This design was run with modified .lib files in place of the original ASAP7 PDK's. Gate delays, capacitances and power were changed (see the excerpt below), so these are not the results of the original ASAP7. The PDK's .lef, .gds and wire RC files are unchanged.

`src/rtl/jtpinpon_rom_slot.sv`:
```
// Single-entry ROM word cache between a video layer and the SDRAM arbiter.
// A miss on the client address issues one SDRAM read. The returned word is
// kept with its tag, and rom_ok flags a hit on the current address.
module jtpinpon_rom_slot #(
  parameter int unsigned           AW     = 12,
  parameter int unsigned           DW     = 16,
  parameter int unsigned           SAW    = 22,
  parameter logic [SAW-1:0]        OFFSET = '0
) (
  input  logic           clk,
  input  logic           rst_n,
  input  logic           rom_cs,
  input  logic [AW-1:0]  rom_addr,
  output logic [DW-1:0]  rom_data,
  output logic           rom_ok,
  output logic           sdram_req,
  output logic [SAW-1:0] sdram_addr,
  input  logic           sdram_ack,
  input  logic           sdram_dst,
  input  logic [DW-1:0]  sdram_din
);

  typedef enum logic [1:0] {
    S_IDLE,
    S_REQ,
    S_WAIT
  } state_t;

  state_t         state_q, state_d;
  logic [DW-1:0]  data_q,  data_d;
  logic [AW-1:0]  tag_q,   tag_d;
  logic [AW-1:0]  pend_q,  pend_d;
  logic           valid_q, valid_d;
  logic           req_q,   req_d;
  logic [SAW-1:0] saddr_q, saddr_d;

  logic hit;

  // Tag match against the live client address; rom_ok follows it combinationally.
  assign hit        = valid_q && (tag_q == rom_addr);
  assign rom_ok     = rom_cs && hit;
  assign rom_data   = data_q;
  assign sdram_req  = req_q;
  assign sdram_addr = saddr_q;

  // Next-state logic: issue on miss, hold request until ack, capture on dst.
  // The old tag/valid stay in place until the capture edge, so a hit on the
  // previously cached word keeps working while a fetch is in flight.
  always_comb begin
    state_d = state_q;
    data_d  = data_q;
    tag_d   = tag_q;
    pend_d  = pend_q;
    valid_d = valid_q;
    req_d   = req_q;
    saddr_d = saddr_q;
    unique case (state_q)
      S_IDLE: begin
        if (rom_cs && !hit) begin
          pend_d  = rom_addr;
          saddr_d = OFFSET + SAW'(rom_addr);
          req_d   = 1'b1;
          state_d = S_REQ;
        end
      end
      S_REQ: begin
        if (sdram_ack) begin
          req_d   = 1'b0;
          state_d = S_WAIT;
          if (sdram_dst) begin
            data_d  = sdram_din;
            tag_d   = pend_q;
            valid_d = 1'b1;
            state_d = S_IDLE;
          end
        end
      end
      S_WAIT: begin
        if (sdram_dst) begin
          data_d  = sdram_din;
          tag_d   = pend_q;
          valid_d = 1'b1;
          state_d = S_IDLE;
        end
      end
      default: state_d = S_IDLE;
    endcase
  end

  // State and cache registers; reset aborts any transfer immediately.
  always_ff @(posedge clk or negedge rst_n) begin
    if (!rst_n) begin
      state_q <= S_IDLE;
      data_q  <= '0;
      tag_q   <= '0;
      pend_q  <= '0;
      valid_q <= 1'b0;
      req_q   <= 1'b0;
      saddr_q <= '0;
    end else begin
      state_q <= state_d;
      data_q  <= data_d;
      tag_q   <= tag_d;
      pend_q  <= pend_d;
      valid_q <= valid_d;
      req_q   <= req_d;
      saddr_q <= saddr_d;
    end
  end

endmodule

```
`config.mk`:
```
export PLATFORM = asap7
export DESIGN_NAME = jtpinpon_rom_slot
export DESIGN_NICKNAME = d
export VERILOG_FILES = /design/src/rtl/jtpinpon_rom_slot.sv
export SDC_FILE = /design/constraint.sdc
export NUM_CORES = 1
export LEC_CHECK = 0
export BUFFER_PORTS_ARGS = -buffer_cell BUFx2_ASAP7_75t_R
export CAP_MARGIN = 20
export CORE_ASPECT_RATIO = 1.4
export CORE_UTILIZATION = 50
export CORNER = TC
export CTS_CLUSTER_SIZE = 16
export DETAILED_ROUTE_END_ITERATION = 8
export PLACE_DENSITY = 0.78
export SYNTH_ARGS = -nofsm -noshare
export SYNTH_HDL_FRONTEND = slang
export SYNTH_SLANG_ARGS = --single-unit
export TC_NLDM_LIB_FILES = /design/modified/asap7sc7p5t_AO_RVT_TT_nldm_211120.lib /design/modified/asap7sc7p5t_INVBUF_RVT_TT_nldm_220122.lib /design/modified/asap7sc7p5t_OA_RVT_TT_nldm_211120.lib /design/modified/asap7sc7p5t_SIMPLE_RVT_TT_nldm_211120.lib /design/modified/asap7sc7p5t_SEQ_RVT_TT_nldm_220123.lib
export TNS_END_PERCENT = 10
```
`constraint.sdc`:
```
# times in ps, capacitances in fF
create_clock -name clk -period 720 [get_ports clk]
set_input_delay 36 -clock clk [delete_from_list [all_inputs] [get_ports clk]]
set_output_delay 36 -clock clk [all_outputs]
set_load 0.5 [all_outputs]
```
`asap7_excerpts/config.mk`:
```
# Excerpt of asap7/config.mk
# A value set with ?= is a default, which the design's own settings replace.
export DONT_USE_CELLS          = *x1p*_ASAP7* *xp*_ASAP7*
export DONT_USE_CELLS          += SDF* ICG*
export IO_PLACER_H             ?= M4
export IO_PLACER_V             ?= M5
export PLACE_DENSITY ?= 0.60
export MIN_ROUTING_LAYER       ?= M2
export MIN_CLK_ROUTING_LAYER   ?= M4
export MAX_ROUTING_LAYER       ?= M7
```
`asap7_excerpts/tech.lef`:
```
# Excerpt of asap7/lef/asap7_tech_1x_201209.lef
LAYER M1
  TYPE ROUTING ;
  DIRECTION VERTICAL ;
  PITCH 0.036 ;
  WIDTH 0.018 ;
END M1
LAYER M2
  TYPE ROUTING ;
  DIRECTION HORIZONTAL ;
  WIDTH 0.018 ;
  PITCH 0.045 0.036 ;
END M2
LAYER M3
  TYPE ROUTING ;
  DIRECTION VERTICAL ;
  PITCH 0.036 ;
  WIDTH 0.018 ;
END M3
LAYER M4
  TYPE ROUTING ;
  DIRECTION HORIZONTAL ;
  PITCH 0.048 ;
  WIDTH 0.024 ;
END M4
LAYER M5
  TYPE ROUTING ;
  DIRECTION VERTICAL ;
  PITCH 0.048 ;
  WIDTH 0.024 ;
END M5
LAYER M6
  TYPE ROUTING ;
  DIRECTION HORIZONTAL ;
  PITCH 0.064 ;
  WIDTH 0.032 ;
END M6
LAYER M7
  TYPE ROUTING ;
  DIRECTION VERTICAL ;
  PITCH 0.064 ;
  WIDTH 0.032 ;
  TYPE ROUTING ;
  DIRECTION VERTICAL ;
END M7
# Excerpt of asap7/lef/asap7sc7p5t_28_R_1x_220121a.lef
SITE asap7sc7p5t
  CLASS CORE ;
  SIZE 0.054 BY 0.270 ;
END asap7sc7p5t
```
`asap7_excerpts/setRC.tcl`:
```
# Excerpt of asap7/setRC.tcl
# Resistance in kohm and capacitance in fF, per um of wire. Final timing uses extracted values instead.
set_layer_rc -layer M2 -resistance 4.62311E-02 -capacitance 1.84542E-01
set_layer_rc -layer M3 -resistance 3.63251E-02 -capacitance 1.53955E-01
set_layer_rc -layer M4 -resistance 2.03083E-02 -capacitance 1.89434E-01
set_layer_rc -layer M5 -resistance 1.93005E-02 -capacitance 1.71593E-01
set_layer_rc -layer M6 -resistance 1.18619E-02 -capacitance 1.76146E-01
set_layer_rc -layer M7 -resistance 1.25311E-02 -capacitance 1.47030E-01
set_wire_rc -signal -resistance 3.23151E-02 -capacitance 1.73323E-01
set_wire_rc -clock -resistance 5.13971E-02 -capacitance 1.44549E-01
```
`asap7_excerpts/modified/cells.lib`:
```
/* Modified .lib (not the original ASAP7 values) */
/* An excerpt, not the whole library; the values are the modified ones that the flow read. Cells:
   for some kinds of gate, the type with the most instances after synthesis (run 1). Some cells of
   the worst setup path after synthesis (run 1) are included. Some of that path's arcs have their
   delay table, with only the index points near the path's slews and loads. Of an arc's conditions,
   only those that set its delay on the path are kept. The other tables are samples, cut to their
   first index points. All files have the units and conditions of the first. Other cells, attributes
   and tables are omitted. */
/* /design/modified/asap7sc7p5t_AO_RVT_TT_nldm_211120.lib (modified) */
library (asap7sc7p5t_AO_RVT_TT_nldm_211120) {
  delay_model : table_lookup;
  capacitive_load_unit (1,ff);
  leakage_power_unit : "1pW";
  time_unit : "1ps";
  voltage_unit : "1V";
  nom_voltage : 0.7;
  lu_table_template (delay_template_7x7_x1) {
    variable_1 : input_net_transition;
    variable_2 : total_output_net_capacitance;
  }
  cell (AO211x2_ASAP7_75t_R) {
    area : 0.23328;
    pin (Y) {
      direction : output;
      function : "(A1 * A2) + (B) + (C)";
      timing () {
        related_pin : "A2";
        timing_sense : positive_unate;
        timing_type : combinational;
        cell_rise (delay_template_7x7_x1) {
          index_1 ("20, 40");
          index_2 ("1.44, 2.88");
          values ( \
            "38.8005, 43.8376", \
            "44.6559, 49.7055" \
          );
        }
      }
    }
    pin (A1) {
      direction : input;
      capacitance : 0.986071;
      rise_capacitance : 0.9698;
      fall_capacitance : 0.986071;
    }
    pin (A2) {
      direction : input;
      capacitance : 0.929105;
      rise_capacitance : 0.920824;
      fall_capacitance : 0.929105;
    }
    pin (B) {
      direction : input;
      capacitance : 0.893946;
      rise_capacitance : 0.879015;
      fall_capacitance : 0.893946;
    }
    pin (C) {
      direction : input;
      capacitance : 0.937257;
      rise_capacitance : 0.937257;
      fall_capacitance : 0.93527;
    }
  }
  cell (AO21x1_ASAP7_75t_R) {
    area : 0.08748;
    leakage_power () {
      value : 276.639;
    }
    pin (Y) {
      direction : output;
      function : "(A1 * A2) + (B)";
    }
    pin (A1) {
      direction : input;
      capacitance : 0.606067;
      rise_capacitance : 0.606067;
      fall_capacitance : 0.596752;
    }
    pin (A2) {
      direction : input;
      capacitance : 0.621322;
      rise_capacitance : 0.621322;
      fall_capacitance : 0.620875;
    }
    pin (B) {
      direction : input;
      capacitance : 0.622103;
      rise_capacitance : 0.615316;
      fall_capacitance : 0.622103;
    }
  }
}
/* /design/modified/asap7sc7p5t_INVBUF_RVT_TT_nldm_220122.lib (modified) */
library (asap7sc7p5t_INVBUF_RVT_TT_nldm_211120) {
  lu_table_template (delay_template_7x7_x1) {
    variable_1 : input_net_transition;
    variable_2 : total_output_net_capacitance;
  }
  power_lut_template (power_template_7x7_x1) {
    variable_1 : input_transition_time;
    variable_2 : total_output_net_capacitance;
  }
  cell (BUFx2_ASAP7_75t_R) {
    area : 0.0729;
    leakage_power () {
      value : 216.917;
    }
    pin (Y) {
      direction : output;
      function : "A";
    }
    pin (A) {
      direction : input;
      capacitance : 0.68922;
      rise_capacitance : 0.68922;
      fall_capacitance : 0.689157;
    }
  }
  cell (BUFx4f_ASAP7_75t_R) {
    area : 0.11664;
    pin (Y) {
      direction : output;
      function : "A";
      timing () {
        related_pin : "A";
        timing_sense : positive_unate;
        timing_type : combinational;
        cell_rise (delay_template_7x7_x1) {
          index_1 ("40, 80");
          index_2 ("2.88, 5.76, 11.52");
          values ( \
            "34.7861, 39.2256, 47.2022", \
            "43.9759, 48.5081, 56.4881" \
          );
        }
      }
    }
    pin (A) {
      direction : input;
      capacitance : 1.29541;
      rise_capacitance : 1.29541;
      fall_capacitance : 1.29484;
    }
  }
  cell (INVx1_ASAP7_75t_R) {
    area : 0.04374;
    leakage_power () {
      value : 92.0858;
    }
    pin (Y) {
      direction : output;
      function : "!A";
      timing () {
        related_pin : "A";
        timing_sense : negative_unate;
        timing_type : combinational;
        cell_rise (delay_template_7x7_x1) {
          index_1 ("5, 10");
          index_2 ("0.72, 1.44, 2.88");
          values ( \
            "5.94015, 8.46348, 13.3949", \
            "7.48145, 9.98967, 14.8891" \
          );
        }
      }
      internal_power () {
        related_pin : "A";
        rise_power (power_template_7x7_x1) {
          index_1 ("5, 10");
          index_2 ("0.72, 1.44");
          values ( \
            "0.222484, 0.228305", \
            "0.212714, 0.218206" \
          );
        }
      }
    }
    pin (A) {
      direction : input;
      capacitance : 0.694319;
      rise_capacitance : 0.694319;
      fall_capacitance : 0.694005;
    }
  }
}
/* /design/modified/asap7sc7p5t_OA_RVT_TT_nldm_211120.lib (modified) */
library (asap7sc7p5t_OA_RVT_TT_nldm_211120) {
  lu_table_template (delay_template_7x7_x1) {
    variable_1 : input_net_transition;
    variable_2 : total_output_net_capacitance;
  }
  power_lut_template (power_template_7x7_x1) {
    variable_1 : input_transition_time;
    variable_2 : total_output_net_capacitance;
  }
  cell (OA211x2_ASAP7_75t_R) {
    area : 0.11664;
    pin (Y) {
      direction : output;
      function : "(A1 * B * C) + (A2 * B * C)";
      timing () {
        related_pin : "B";
        timing_sense : positive_unate;
        timing_type : combinational;
        when : "(A1 * !A2 * C)";
        cell_rise (delay_template_7x7_x1) {
          index_1 ("5, 10, 20");
          index_2 ("1.44, 2.88");
          values ( \
            "37.9033, 43.7496", \
            "39.705, 45.5453", \
            "43.0775, 48.9149" \
          );
        }
      }
    }
    pin (A1) {
      direction : input;
      capacitance : 0.571068;
      rise_capacitance : 0.565254;
      fall_capacitance : 0.571068;
    }
    pin (A2) {
      direction : input;
      capacitance : 0.604782;
      rise_capacitance : 0.604482;
      fall_capacitance : 0.604782;
    }
    pin (B) {
      direction : input;
      capacitance : 0.46076;
      rise_capacitance : 0.46076;
      fall_capacitance : 0.453432;
    }
    pin (C) {
      direction : input;
      capacitance : 0.473211;
      rise_capacitance : 0.473211;
      fall_capacitance : 0.463152;
    }
  }
  cell (OA21x2_ASAP7_75t_R) {
    area : 0.10206;
    leakage_power () {
      value : 188.491;
    }
    pin (Y) {
      direction : output;
      function : "(A1 * B) + (A2 * B)";
      timing () {
        related_pin : "B";
        timing_sense : positive_unate;
        timing_type : combinational;
        when : "(A1 * !A2)";
        cell_rise (delay_template_7x7_x1) {
          index_1 ("5, 10, 20");
          index_2 ("1.44, 2.88");
          values ( \
            "30.7278, 35.9134", \
            "32.3505, 37.5336", \
            "35.5777, 40.7525" \
          );
        }
      }
      internal_power () {
        related_pin : "B";
        when : "(!A1 * A2)";
        rise_power (power_template_7x7_x1) {
          index_1 ("5, 10, 20");
          index_2 ("1.44, 2.88, 5.76");
          values ( \
            "0.178497, 0.187123, 0.195875", \
            "0.174692, 0.183058, 0.192033", \
            "0.170392, 0.174264, 0.184012" \
          );
        }
      }
    }
    pin (A1) {
      direction : input;
      capacitance : 0.64898;
      rise_capacitance : 0.64016;
      fall_capacitance : 0.64898;
    }
    pin (A2) {
      direction : input;
      capacitance : 0.684322;
      rise_capacitance : 0.683191;
      fall_capacitance : 0.684322;
    }
    pin (B) {
      direction : input;
      capacitance : 0.670005;
      rise_capacitance : 0.670005;
      fall_capacitance : 0.66118;
    }
  }
}
/* /design/modified/asap7sc7p5t_SIMPLE_RVT_TT_nldm_211120.lib (modified) */
library (asap7sc7p5t_SIMPLE_RVT_TT_nldm_211120) {
  lu_table_template (delay_template_7x7_x1) {
    variable_1 : input_net_transition;
    variable_2 : total_output_net_capacitance;
  }
  cell (AND2x2_ASAP7_75t_R) {
    area : 0.08748;
    leakage_power () {
      value : 319.044;
    }
    pin (Y) {
      direction : output;
      function : "(A * B)";
    }
    pin (A) {
      direction : input;
      capacitance : 0.512326;
      rise_capacitance : 0.512326;
      fall_capacitance : 0.498309;
    }
    pin (B) {
      direction : input;
      capacitance : 0.557901;
      rise_capacitance : 0.557586;
      fall_capacitance : 0.557901;
    }
  }
  cell (AND4x2_ASAP7_75t_R) {
    area : 0.11664;
    pin (Y) {
      direction : output;
      function : "(A * B * C * D)";
      timing () {
        related_pin : "D";
        timing_sense : positive_unate;
        timing_type : combinational;
        cell_rise (delay_template_7x7_x1) {
          index_1 ("5, 10, 20");
          index_2 ("2.88, 5.76");
          values ( \
            "51.1283, 60.7852", \
            "52.3234, 61.9827", \
            "54.3265, 63.9906" \
          );
        }
      }
    }
    pin (A) {
      direction : input;
      capacitance : 0.629748;
      rise_capacitance : 0.628722;
      fall_capacitance : 0.629748;
    }
    pin (B) {
      direction : input;
      capacitance : 0.584224;
      rise_capacitance : 0.584224;
      fall_capacitance : 0.572635;
    }
    pin (C) {
      direction : input;
      capacitance : 0.581604;
      rise_capacitance : 0.581604;
      fall_capacitance : 0.56862;
    }
    pin (D) {
      direction : input;
      capacitance : 0.599765;
      rise_capacitance : 0.599765;
      fall_capacitance : 0.586316;
    }
  }
  cell (NAND2x1_ASAP7_75t_R) {
    area : 0.08748;
    leakage_power () {
      value : 199.806;
    }
    pin (Y) {
      direction : output;
      function : "(!A) + (!B)";
      timing () {
        related_pin : "A";
        timing_sense : negative_unate;
        timing_type : combinational;
        cell_rise (delay_template_7x7_x1) {
          index_1 ("5, 10, 20");
          index_2 ("0.72, 1.44, 2.88");
          values ( \
            "10.4809, 13.4747, 19.314", \
            "12.2134, 15.3055, 21.1254", \
            "15.9082, 18.942, 24.834" \
          );
        }
      }
    }
    pin (A) {
      direction : input;
      capacitance : 1.26743;
      rise_capacitance : 1.26743;
      fall_capacitance : 1.22108;
    }
    pin (B) {
      direction : input;
      capacitance : 1.26762;
      rise_capacitance : 1.26572;
      fall_capacitance : 1.26762;
    }
  }
  cell (NOR2x1_ASAP7_75t_R) {
    area : 0.08748;
    leakage_power () {
      value : 119.812;
    }
    pin (Y) {
      direction : output;
      function : "(!A * !B)";
      timing () {
        related_pin : "A";
        timing_sense : negative_unate;
        timing_type : combinational;
        cell_rise (delay_template_7x7_x1) {
          index_1 ("5, 10, 20");
          index_2 ("0.72, 1.44, 2.88");
          values ( \
            "12.155, 15.8294, 23.068", \
            "14.1242, 17.8276, 25.1039", \
            "17.2507, 21.3716, 28.687" \
          );
        }
      }
    }
    pin (A) {
      direction : input;
      capacitance : 0.971319;
      rise_capacitance : 0.934831;
      fall_capacitance : 0.971319;
    }
    pin (B) {
      direction : input;
      capacitance : 0.986665;
      rise_capacitance : 0.986665;
      fall_capacitance : 0.984269;
    }
  }
  cell (OR2x4_ASAP7_75t_R) {
    area : 0.11664;
    leakage_power () {
      value : 488.968;
    }
    pin (Y) {
      direction : output;
      function : "(A) + (B)";
      timing () {
        related_pin : "A";
        timing_sense : positive_unate;
        timing_type : combinational;
        cell_rise (delay_template_7x7_x1) {
          index_1 ("5, 10, 20");
          index_2 ("2.88, 5.76");
          values ( \
            "22.0994, 25.4975", \
            "23.5966, 27.015", \
            "26.7319, 30.1291" \
          );
        }
      }
    }
    pin (A) {
      direction : input;
      capacitance : 0.540802;
      rise_capacitance : 0.527738;
      fall_capacitance : 0.540802;
    }
    pin (B) {
      direction : input;
      capacitance : 0.55635;
      rise_capacitance : 0.55635;
      fall_capacitance : 0.556119;
    }
  }
  cell (TIEHIx1_ASAP7_75t_R) {
    area : 0.04374;
    leakage_power () {
      value : 1.82381;
    }
    pin (H) {
      direction : output;
      function : "1";
    }
  }
  cell (XOR2x2_ASAP7_75t_R) {
    area : 0.16038;
    leakage_power () {
      value : 337.406;
    }
    pin (Y) {
      direction : output;
      function : "(A * !B) + (!A * B)";
      timing () {
        related_pin : "A";
        timing_sense : negative_unate;
        timing_type : combinational;
        when : "B";
        cell_rise (delay_template_7x7_x1) {
          index_1 ("10, 20, 40, 80");
          index_2 ("1.44, 2.88");
          values ( \
            "32.1082, 35.7229", \
            "35.2014, 38.7775", \
            "40.1237, 43.7355", \
            "47.231, 50.8239" \
          );
        }
      }
    }
    pin (A) {
      direction : input;
      capacitance : 0.976087;
      rise_capacitance : 0.889496;
      fall_capacitance : 0.976087;
    }
    pin (B) {
      direction : input;
      capacitance : 1.03035;
      rise_capacitance : 1.03035;
      fall_capacitance : 1.0222;
    }
  }
}
/* /design/modified/asap7sc7p5t_SEQ_RVT_TT_nldm_220123.lib (modified) */
library (asap7sc7p5t_SEQ_RVT_TT_nldm_220123) {
  lu_table_template (delay_template_7x7) {
    variable_1 : input_net_transition;
    variable_2 : total_output_net_capacitance;
  }
  power_lut_template (passive_power_template_7x1) {
    variable_1 : input_transition_time;
  }
  cell (DFFASRHQNx1_ASAP7_75t_R) {
    area : 0.37908;
    leakage_power () {
      value : 623.279;
    }
    pin (QN) {
      direction : output;
      function : "IQN";
      timing () {
        related_pin : "CLK";
        timing_sense : non_unate;
        timing_type : rising_edge;
        cell_fall (delay_template_7x7) {
          index_1 ("5, 10, 20");
          index_2 ("1.44, 2.88");
          values ( \
            "55.2263, 63.8553", \
            "56.865, 65.4981", \
            "60.0561, 68.6909" \
          );
        }
      }
    }
    pin (CLK) {
      direction : input;
      capacitance : 0.439754;
      rise_capacitance : 0.439754;
      fall_capacitance : 0.438041;
      internal_power () {
        when : "(!D * !RESETN * !SETN * !QN)";
        rise_power (passive_power_template_7x1) {
          index_1 ("5, 10, 20");
          values ( \
            "0.477955, 0.472753, 0.464018" \
          );
        }
      }
    }
    pin (D) {
      direction : input;
      capacitance : 0.533595;
      rise_capacitance : 0.533595;
      fall_capacitance : 0.530817;
    }
    pin (RESETN) {
      direction : input;
      capacitance : 0.7028;
      rise_capacitance : 0.7028;
      fall_capacitance : 0.700458;
    }
    pin (SETN) {
      direction : input;
      capacitance : 1.02548;
      rise_capacitance : 1.02338;
      fall_capacitance : 1.02548;
    }
    ff (IQN,IQNN) {
      clear : "!SETN";
      clocked_on : "CLK";
      next_state : "!D";
      preset : "!RESETN";
    }
  }
}
```
The following results are with the modified .lib, not the original.
The excerpt's cells in the synthesized netlist (run 1)
Instances and area
  DFFASRHQNx1: count 44, area of all instances 16.680 sq um
  INVx1: count 34, area of all instances 1.487 sq um
  OA21x2: count 27, area of all instances 2.756 sq um
  AND2x2: count 17, area of all instances 1.487 sq um
  AO21x1: count 16, area of all instances 1.400 sq um
  BUFx2: count 16, area of all instances 1.166 sq um
  NAND2x1: count 14, area of all instances 1.225 sq um
  AO211x2: count 12, area of all instances 2.799 sq um
  XOR2x2: count 8, area of all instances 1.283 sq um
  AND4x2: count 2, area of all instances 0.233 sq um
  OR2x4: count 2, area of all instances 0.233 sq um
  BUFx4f: count 1, area of all instances 0.117 sq um
  OA211x2: count 1, area of all instances 0.117 sq um
  NOR2x1: count 1, area of all instances 0.087 sq um
  TIEHIx1: count 1, area of all instances 0.044 sq um
  types not in the excerpt (9): count 13, area of all instances 1.429 sq um
  all cells: count 209, area of all instances 32.543 sq um

Cell delays on the worst setup path before layout (run 1)
Ideal clock, no wire load.
Start of the path
  kind: register to register
  launch clock arrival: 0.0 ps
Arcs
  DFFASRHQNx1: pins CLK to QN, edges rise to fall, input transition 0.0 ps, load capacitance 2.20 fF, arc delay 58.1 ps, arrival at the output 58.1 ps
  XOR2x2: pins A to Y, edges fall to rise, input transition 31.6 ps, load capacitance 0.46 fF, arc delay 35.6 ps, arrival at the output 93.7 ps
  OA211x2: pins B to Y, edges rise to rise, input transition 8.3 ps, load capacitance 0.60 fF, arc delay 35.7 ps, arrival at the output 129.4 ps
  AND4x2: pins D to Y, edges rise to rise, input transition 15.8 ps, load capacitance 5.11 fF, arc delay 61.0 ps, arrival at the output 190.4 ps
  BUFx4f: pins A to Y, edges rise to rise, input transition 41.6 ps, load capacitance 8.87 fF, arc delay 43.9 ps, arrival at the output 234.3 ps
  AO211x2: pins A2 to Y, edges rise to rise, input transition 31.6 ps, load capacitance 0.67 fF, arc delay 39.5 ps, arrival at the output 273.8 ps
  OA21x2: pins B to Y, edges rise to rise, input transition 13.1 ps, load capacitance 0.53 fF, arc delay 30.1 ps, arrival at the output 303.9 ps
End of the path
  data arrival time: 303.9 ps
  required time: 698.5 ps
  setup slack: 394.6 ps

The following results are with the modified .lib, not the original.
==> reports/qor.yml, run 1 <==
p_seq_frac: 0.568
wl_m3_um: 306
clock_latency_ps: 76
p_sw_frac: 0.239
ff2ff_path_depth: 5
cts_root_buffer: "BUFx2"
clk_pin_slew_ps: 52
vdd_drop_max_mv: 1.76
fin_crit_ps: 436
die_x_um: 8.82
yosysMostFrequentCell: "DFFASRHQNx1"
syn_area_per_cell_um2: 0.156
r2r_start: "tag_q[11]"
p_int_mw: 0.296
fin_setup_tns_ps: 0
skew_ps: 7.50
critPathLaunch: "tag_q[11]"
via_count: 2160
row_count: 35
fp.dieH_um: 11.5
cts_setup_buffers: 0
cts_buffer_depth: 2
grt_pass1_wl_um: 987
synth-async-reset-ratio: 1.00
netlist_area_um2: 32.5
ys.flop_type: "DFFASRHQNx1"
wirelength_um: 597
cpPeakStageDelay_ps: 91
pre_cts_slack_ps: 322
setup_ws_ps: 284
netSwitchingPower_mw: 0.0933
dpl.hpwl_um: 448
rrSetupSlack_ps: 308
io_buffers: 62
r2r-end: "pend_q[6]"
power.leakage_nw: 49.0
hold_viol_final: 0
synth_area_leaders: "DFFASRHQNx1 51%, AO211x2 8.6%, OA21x2 8.5%"
place_congestion: 0.524
yosysTopAreaCell: "DFFASRHQNx1"
path_max_fanout: 14
timing.final.crit_share: 0.605
ys_warn_count: 1
first_pass_iters: 3
area_growth_pct: 26.5
first_iter_violations: 43
m4RoutedLength_um: 60
grt_usage: 0.0753
coreArea_um2: 63.8
drive_gt1_frac: 0.464
drc: 0
ys_types: 24
m2_length_um: 198
power_frac_comb: 0.336
report.final.slew_viol_count: 0
cpMaxStageDelayCell: "AND4x2"
start_util: 0.510
timing.critical_path.to: "rom_ok"
synth_top_area_share: 0.513
die_area_um2: 102
synthCells: 209
cp.arrival_ps: 400
worstMarginPinSlew_ps: 247
cts_resized: 0
grt_pass1_vias: 2169
status: "completed"
hold_path_class: "in2reg"
cts_tree: "done"
via_per_inst: 5.52
power_density_nw_per_um2: 9470
rsz0062_at_grt: "false"
slew_headroom: 0.228
ant_nets: 0
required_ps: 684
final_nets: 353
crit_chain: "XOR2x2 > AND4x1 > AND4x2 > AND3x1 > BUFx2"
cts_htree_levels: 2
worstSetupStartpointType: "register"
end_kind: "output pin"
max_freq_ghz: 2.29
pin_count: 73
synthTopCellsByCount: "44 x DFFASRHQNx1, 34 x INVx1, 27 x OA21x2"
finalSetupViolCount: 0
grt.overflow.total: 0
routedWlPerCell_um: 1.53
path_class: "reg2out"
cts_sinks: 44
ys_seq_elements: 44
cts_buffers: 5
fill_cells: 352
clockPowerShare: 0.096
ys_seq_area_frac: 0.513
grt_max_degree: 45
cap_violations: 0
diodes: 0
top_layer_used: "M5"
final cells by class:
type,count,area (um2),area share
Tie cell,54,2.36,0.0574
Clock buffer,7,0.642,0.0156
Timing Repair Buffer,71,5.19,0.126
Multi-Input combinational cell,110,12.7,0.309
Tap cell,70,2.04,0.0496
Sequential cell,44,16.7,0.405
Inverter,34,1.49,0.0361
Clock inverter,1,0.0583,0.00142
worst max-delay path, delay by kind of cell (launching register included):
| family | cells | cell delay (ps) |
|---|---|---|
| XOR/XNOR | 1 | 37 |
| AND/OR/NAND/NOR | 3 | 182 |
| flip-flops | 1 | 75 |
| buffers and inverters | 1 | 27 |
logic make-up (layout without fill, tap and decap cells):
family / after synthesis / count (layout) / synth area share
flops: 44 / 44 / 0.513
other cells: 2 / 54 / 0.00269
compound gates: 61 / 61 / 0.237
buf+inv: 53 / 113 / 0.0941
xor+xnor: 8 / 8 / 0.0394
simple gates: 41 / 41 / 0.114
worst min-delay path by stage:
| stage | from | to | slack (ps) | cells after the start |
|---|---|---|---|---|
| after floorplan | rst_n | pend_q[0] | 16 | 0 |
| after global placement | valid_q | valid_q | 58 | 1 |
| after detailed placement | valid_q | valid_q | 59 | 1 |
| after CTS | sdram_din[3] | rom_data[3] | 2 | 3 |
| after global routing | sdram_din[12] | rom_data[12] | 0.8 | 3 |
| final | sdram_din[13] | rom_data[13] | 4 | 3 |
cells in the final DEF, fill, tap and decap left out:
cell	synthesis	final
AND2x2	17	17
OAI21x1	1	1
XOR2x2	8	8
INVx2	0	1
AND4x1	1	1
BUFx2	16	76
AO211x2	12	12
TIEHIx1	1	44
BUFx3	0	1
OA22x2	1	1
DFFASRHQNx1	44	44
AOI22x1	1	1
BUFx10	0	1
OR3x1	1	1
TIELOx1	1	10
OA21x2	27	27
AO21x1	16	16
NAND2x1	14	14
AOI21x1	2	2
AND3x1	3	3
AND4x2	2	2
OA211x2	1	1
OR2x4	2	2
NOR2x1	1	1
INVx1	34	34
sequential cells by signal, summed over array words and instances, names as in the netlist:
signal	count
tag_q	12
valid_q	1
rom_data	16
state_q	2
pend_q	12
sdram_req	1
through the flow:
| step | total power, mW | hold WS, ps | std cells | utilization | area, um2 |
|---|---|---|---|---|---|
| after CTS | 0.390 | 2.31 | 384 | 0.637 | 40.7 |
| after global routing | 0.401 | 0.793 | 391 | 0.645 | 41.2 |
| after floorplan | 0.321 | 15.9 | 261 | - | 34.8 |
| final | 0.390 | 3.71 | 391 | 0.645 | 41.2 |
| after global placement | 0.355 | 57.9 | 375 | 0.625 | 39.9 |
| after detailed placement | 0.357 | 59.1 | 375 | 0.625 | 39.9 |
power by group through the flow:
stage          sequential, mW  combinational (mW)  clock, mW
2_1_floorplan           0.225              0.0967          0
3_3_place_gp            0.226               0.129          0
3_5_place_dp            0.227               0.130          0
4_1_cts                 0.221               0.131     0.0376
5_1_grt                 0.223               0.138     0.0395
6_report                0.221               0.131     0.0373
layer usage:
metal  vias to the layer above  GRT usage
M4                          43     0.0304
M7                           -          0
M2                        1156      0.154
M6                           0          0
M1                         825          -
M5                           0     0.0284
M3                         136      0.156
what timing repair did:
action / CTS / global route
hold buffers: 1 / 7
setup endpoints to repair: 0 / 0
hold endpoints to repair: 1 / 7
Power figures use the tool's default switching activity.
==> run 2: changes to the inputs <==
Settings changed: CORE_UTILIZATION 50 to 48.
Clock period 720 ps to 390 ps, I/O delays scaled along.
The following results are with the modified .lib, not the original.
==> run 2 against run 1 <==
Net effect: sequential power rose by 85%; critical path depth did not move; worst hold slack improved by 7.7 ps; core utilization rose by 1.9 points; cell area rose by 5.5%; largest power group unchanged; clock-buffer cell count did not move; combinational power rose by 90%.
==> reports/qor.yml, run 2 (synthesis results as in run 1) <==
status: "completed"
cts_root_buffer: "BUFx2"
diodes: 0  # unchanged
power_frac_comb: 0.343  # +0.007
max_freq_ghz: 2.73
start_util: 0.498  # -0.0120
cpMaxStageDelayCell: "DFFASRHQNx1"
report.final.slew_viol_count: 0  # unchanged
worstMarginPinSlew_ps: 242  # -5.02 ps
power_density_nw_per_um2: 16700  # +76%
crit_chain: "XOR2x2 > AND4x1 > AND4x2 > AND3x1 > BUFx2"
clock_latency_ps: 76  # about the same
path_class: "reg2out"
place_congestion: 0.550  # +5.0%
wirelength_um: 612  # +2.5%
postLayoutCoreUtil: 0.665  # +0.0192
cp_top_family: "simple AND/OR/NAND/NOR gates"
first_iter_violations: 8  # -81%
worstSetupStartpointType: "register"
row_count: 35  # unchanged
hold_path_class: "in2reg"
cap_violations: 0  # unchanged
cts_htree_levels: 2  # unchanged
via_count: 2325  # +7.6%
p_sw_frac: 0.238  # -0.00126
vdd_drop_max_mv: 3.05  # +74%
timing.final.crit_share: 0.939
io_buffers: 62  # unchanged
dpl.hpwl_um: 453  # +1.1%
skew_ps: 7.78  # +0.275 ps
grt_pass1_wl_mm: 1.03  # +4.0%
required_ps: 371  # -314 ps
pin_count: 73  # unchanged
cp.arrival_ps: 347  # -53 ps
die_area_um2: 105  # +3.3%
power.leakage_nw: 53.4  # +8.9%
p_int_mw: 0.552  # +86%
first_pass_iters: 2  # -1
grt.overflow.total: 0  # unchanged
slew_headroom: 0.243  # +0.0157
routedWlPerCell_um: 1.46  # -4.6%
fin_setup_tns_ps: 0  # unchanged
drive_gt1_frac: 0.509  # +0.0444
die_x_um: 8.96  # +1.6%
via_per_inst: 5.54  # +0.21%
netSwitchingPower_mw: 0.173  # +85%
path_max_fanout: 4  # -10
grt_max_degree: 45  # unchanged
cts_tree: "done"
grt_pass1_vias: 2347  # +8.2%
clk_pin_slew_ps: 50  # -2 ps
drc: 0  # unchanged
fin_crit_ps: 366
area_growth_pct: 33.4
cts_sinks: 44  # unchanged
layout_commonest_cell: "BUFx2"
largest_register_ffs: 16  # unchanged
cpPeakStageDelay_ps: 73  # -18 ps
cp_num_buf_inv: 1  # unchanged
grt_usage: 0.0763  # +0.00101
end_kind: "output pin"
rsz0062_at_grt: "false"
cts_buffers: 5  # unchanged
coreArea_um2: 65.3  # +2.4%
p_seq_frac: 0.563  # -0.005
final_cell_mix: "100 x BUFx2, 44 x DFFASRHQNx1, 44 x TIEHIx1"
cts_resized: 0  # unchanged
cts_buffer_depth: 2  # unchanged
fp.dieH_um: 11.7  # +1.7%
ant_nets: 0  # unchanged
hold_viol_final: 0  # unchanged
final_nets: 382  # +8.2%
clockPowerShare: 0.094  # -0.002
finalSetupViolCount: 0  # unchanged
## run 2: path summary, 6_finish.rpt
path,startpoint,to,slack (ps),depth (start not counted)
setup / recovery,tag_q[11],rom_ok,24,5
hold / removal,sdram_din[2],rom_data[2],11,4
setup reg to reg,tag_q[11],pend_q[3],34,6
hold reg to reg,valid_q,valid_q,58,1
max in group asynchronous,rst_n,rom_data[0],325,2
min in group asynchronous,rst_n,tag_q[7],16,2
## run 2: cell type report
cell class | count | area (um2)
Clock inverter | 1 | 0.0583
Clock buffer | 7 | 0.642
Fill cell | 363 | 21.9
Tie cell | 54 | 2.36
Tap cell | 70 | 2.04
Sequential cell | 44 | 16.7
Multi-Input combinational cell | 110 | 12.7
Inverter | 34 | 1.49
Timing Repair Buffer | 100 | 7.44
## run 2: layer usage
layer  global-route usage  wire (um)  vias up
M1                      -          -      883
M2                  0.141        199     1269
M3                  0.167        307      129
M4                 0.0307         61       44
M5                 0.0340         43        0
M6                      0          0        0
M7                      0          0        -
## run 2: metrics by stage
stage	worst slack [ps]	hold slack, ps	std cells	total power, mW	cell area [um2]
2_1_floorplan	64.6	-0.604	261	0.593	34.8
3_3_place_gp	15.0	58.9	376	0.657	40.0
3_5_place_dp	10.7	58.8	376	0.660	40.0
4_1_cts	22.1	8.22	420	0.728	43.4
5_1_grt	11.1	6.06	420	0.747	43.4
6_report	23.9	11.4	420	0.725	43.4
## run 2: tightest hold or removal path, cell delays in order
cell and delay [ps]:
BUFx2 20, BUFx2 23, AND2x2 24, AO21x1 23
## run 2: power by group through the flow
stage	Combinational, mW	Sequential (mW)	Clock (mW)
4_1_cts	0.250	0.408	0.0695
5_1_grt	0.262	0.412	0.0729
3_3_place_gp	0.240	0.417	0
3_5_place_dp	0.242	0.418	0
6_report	0.249	0.408	0.0679
2_1_floorplan	0.179	0.415	0
## run 2: timing repair
action	in CTS	in global routing
endpoints found under the hold margin	69	0
hold buffers	32	0
setup buffers	4	0
endpoints found under the setup margin	1	0
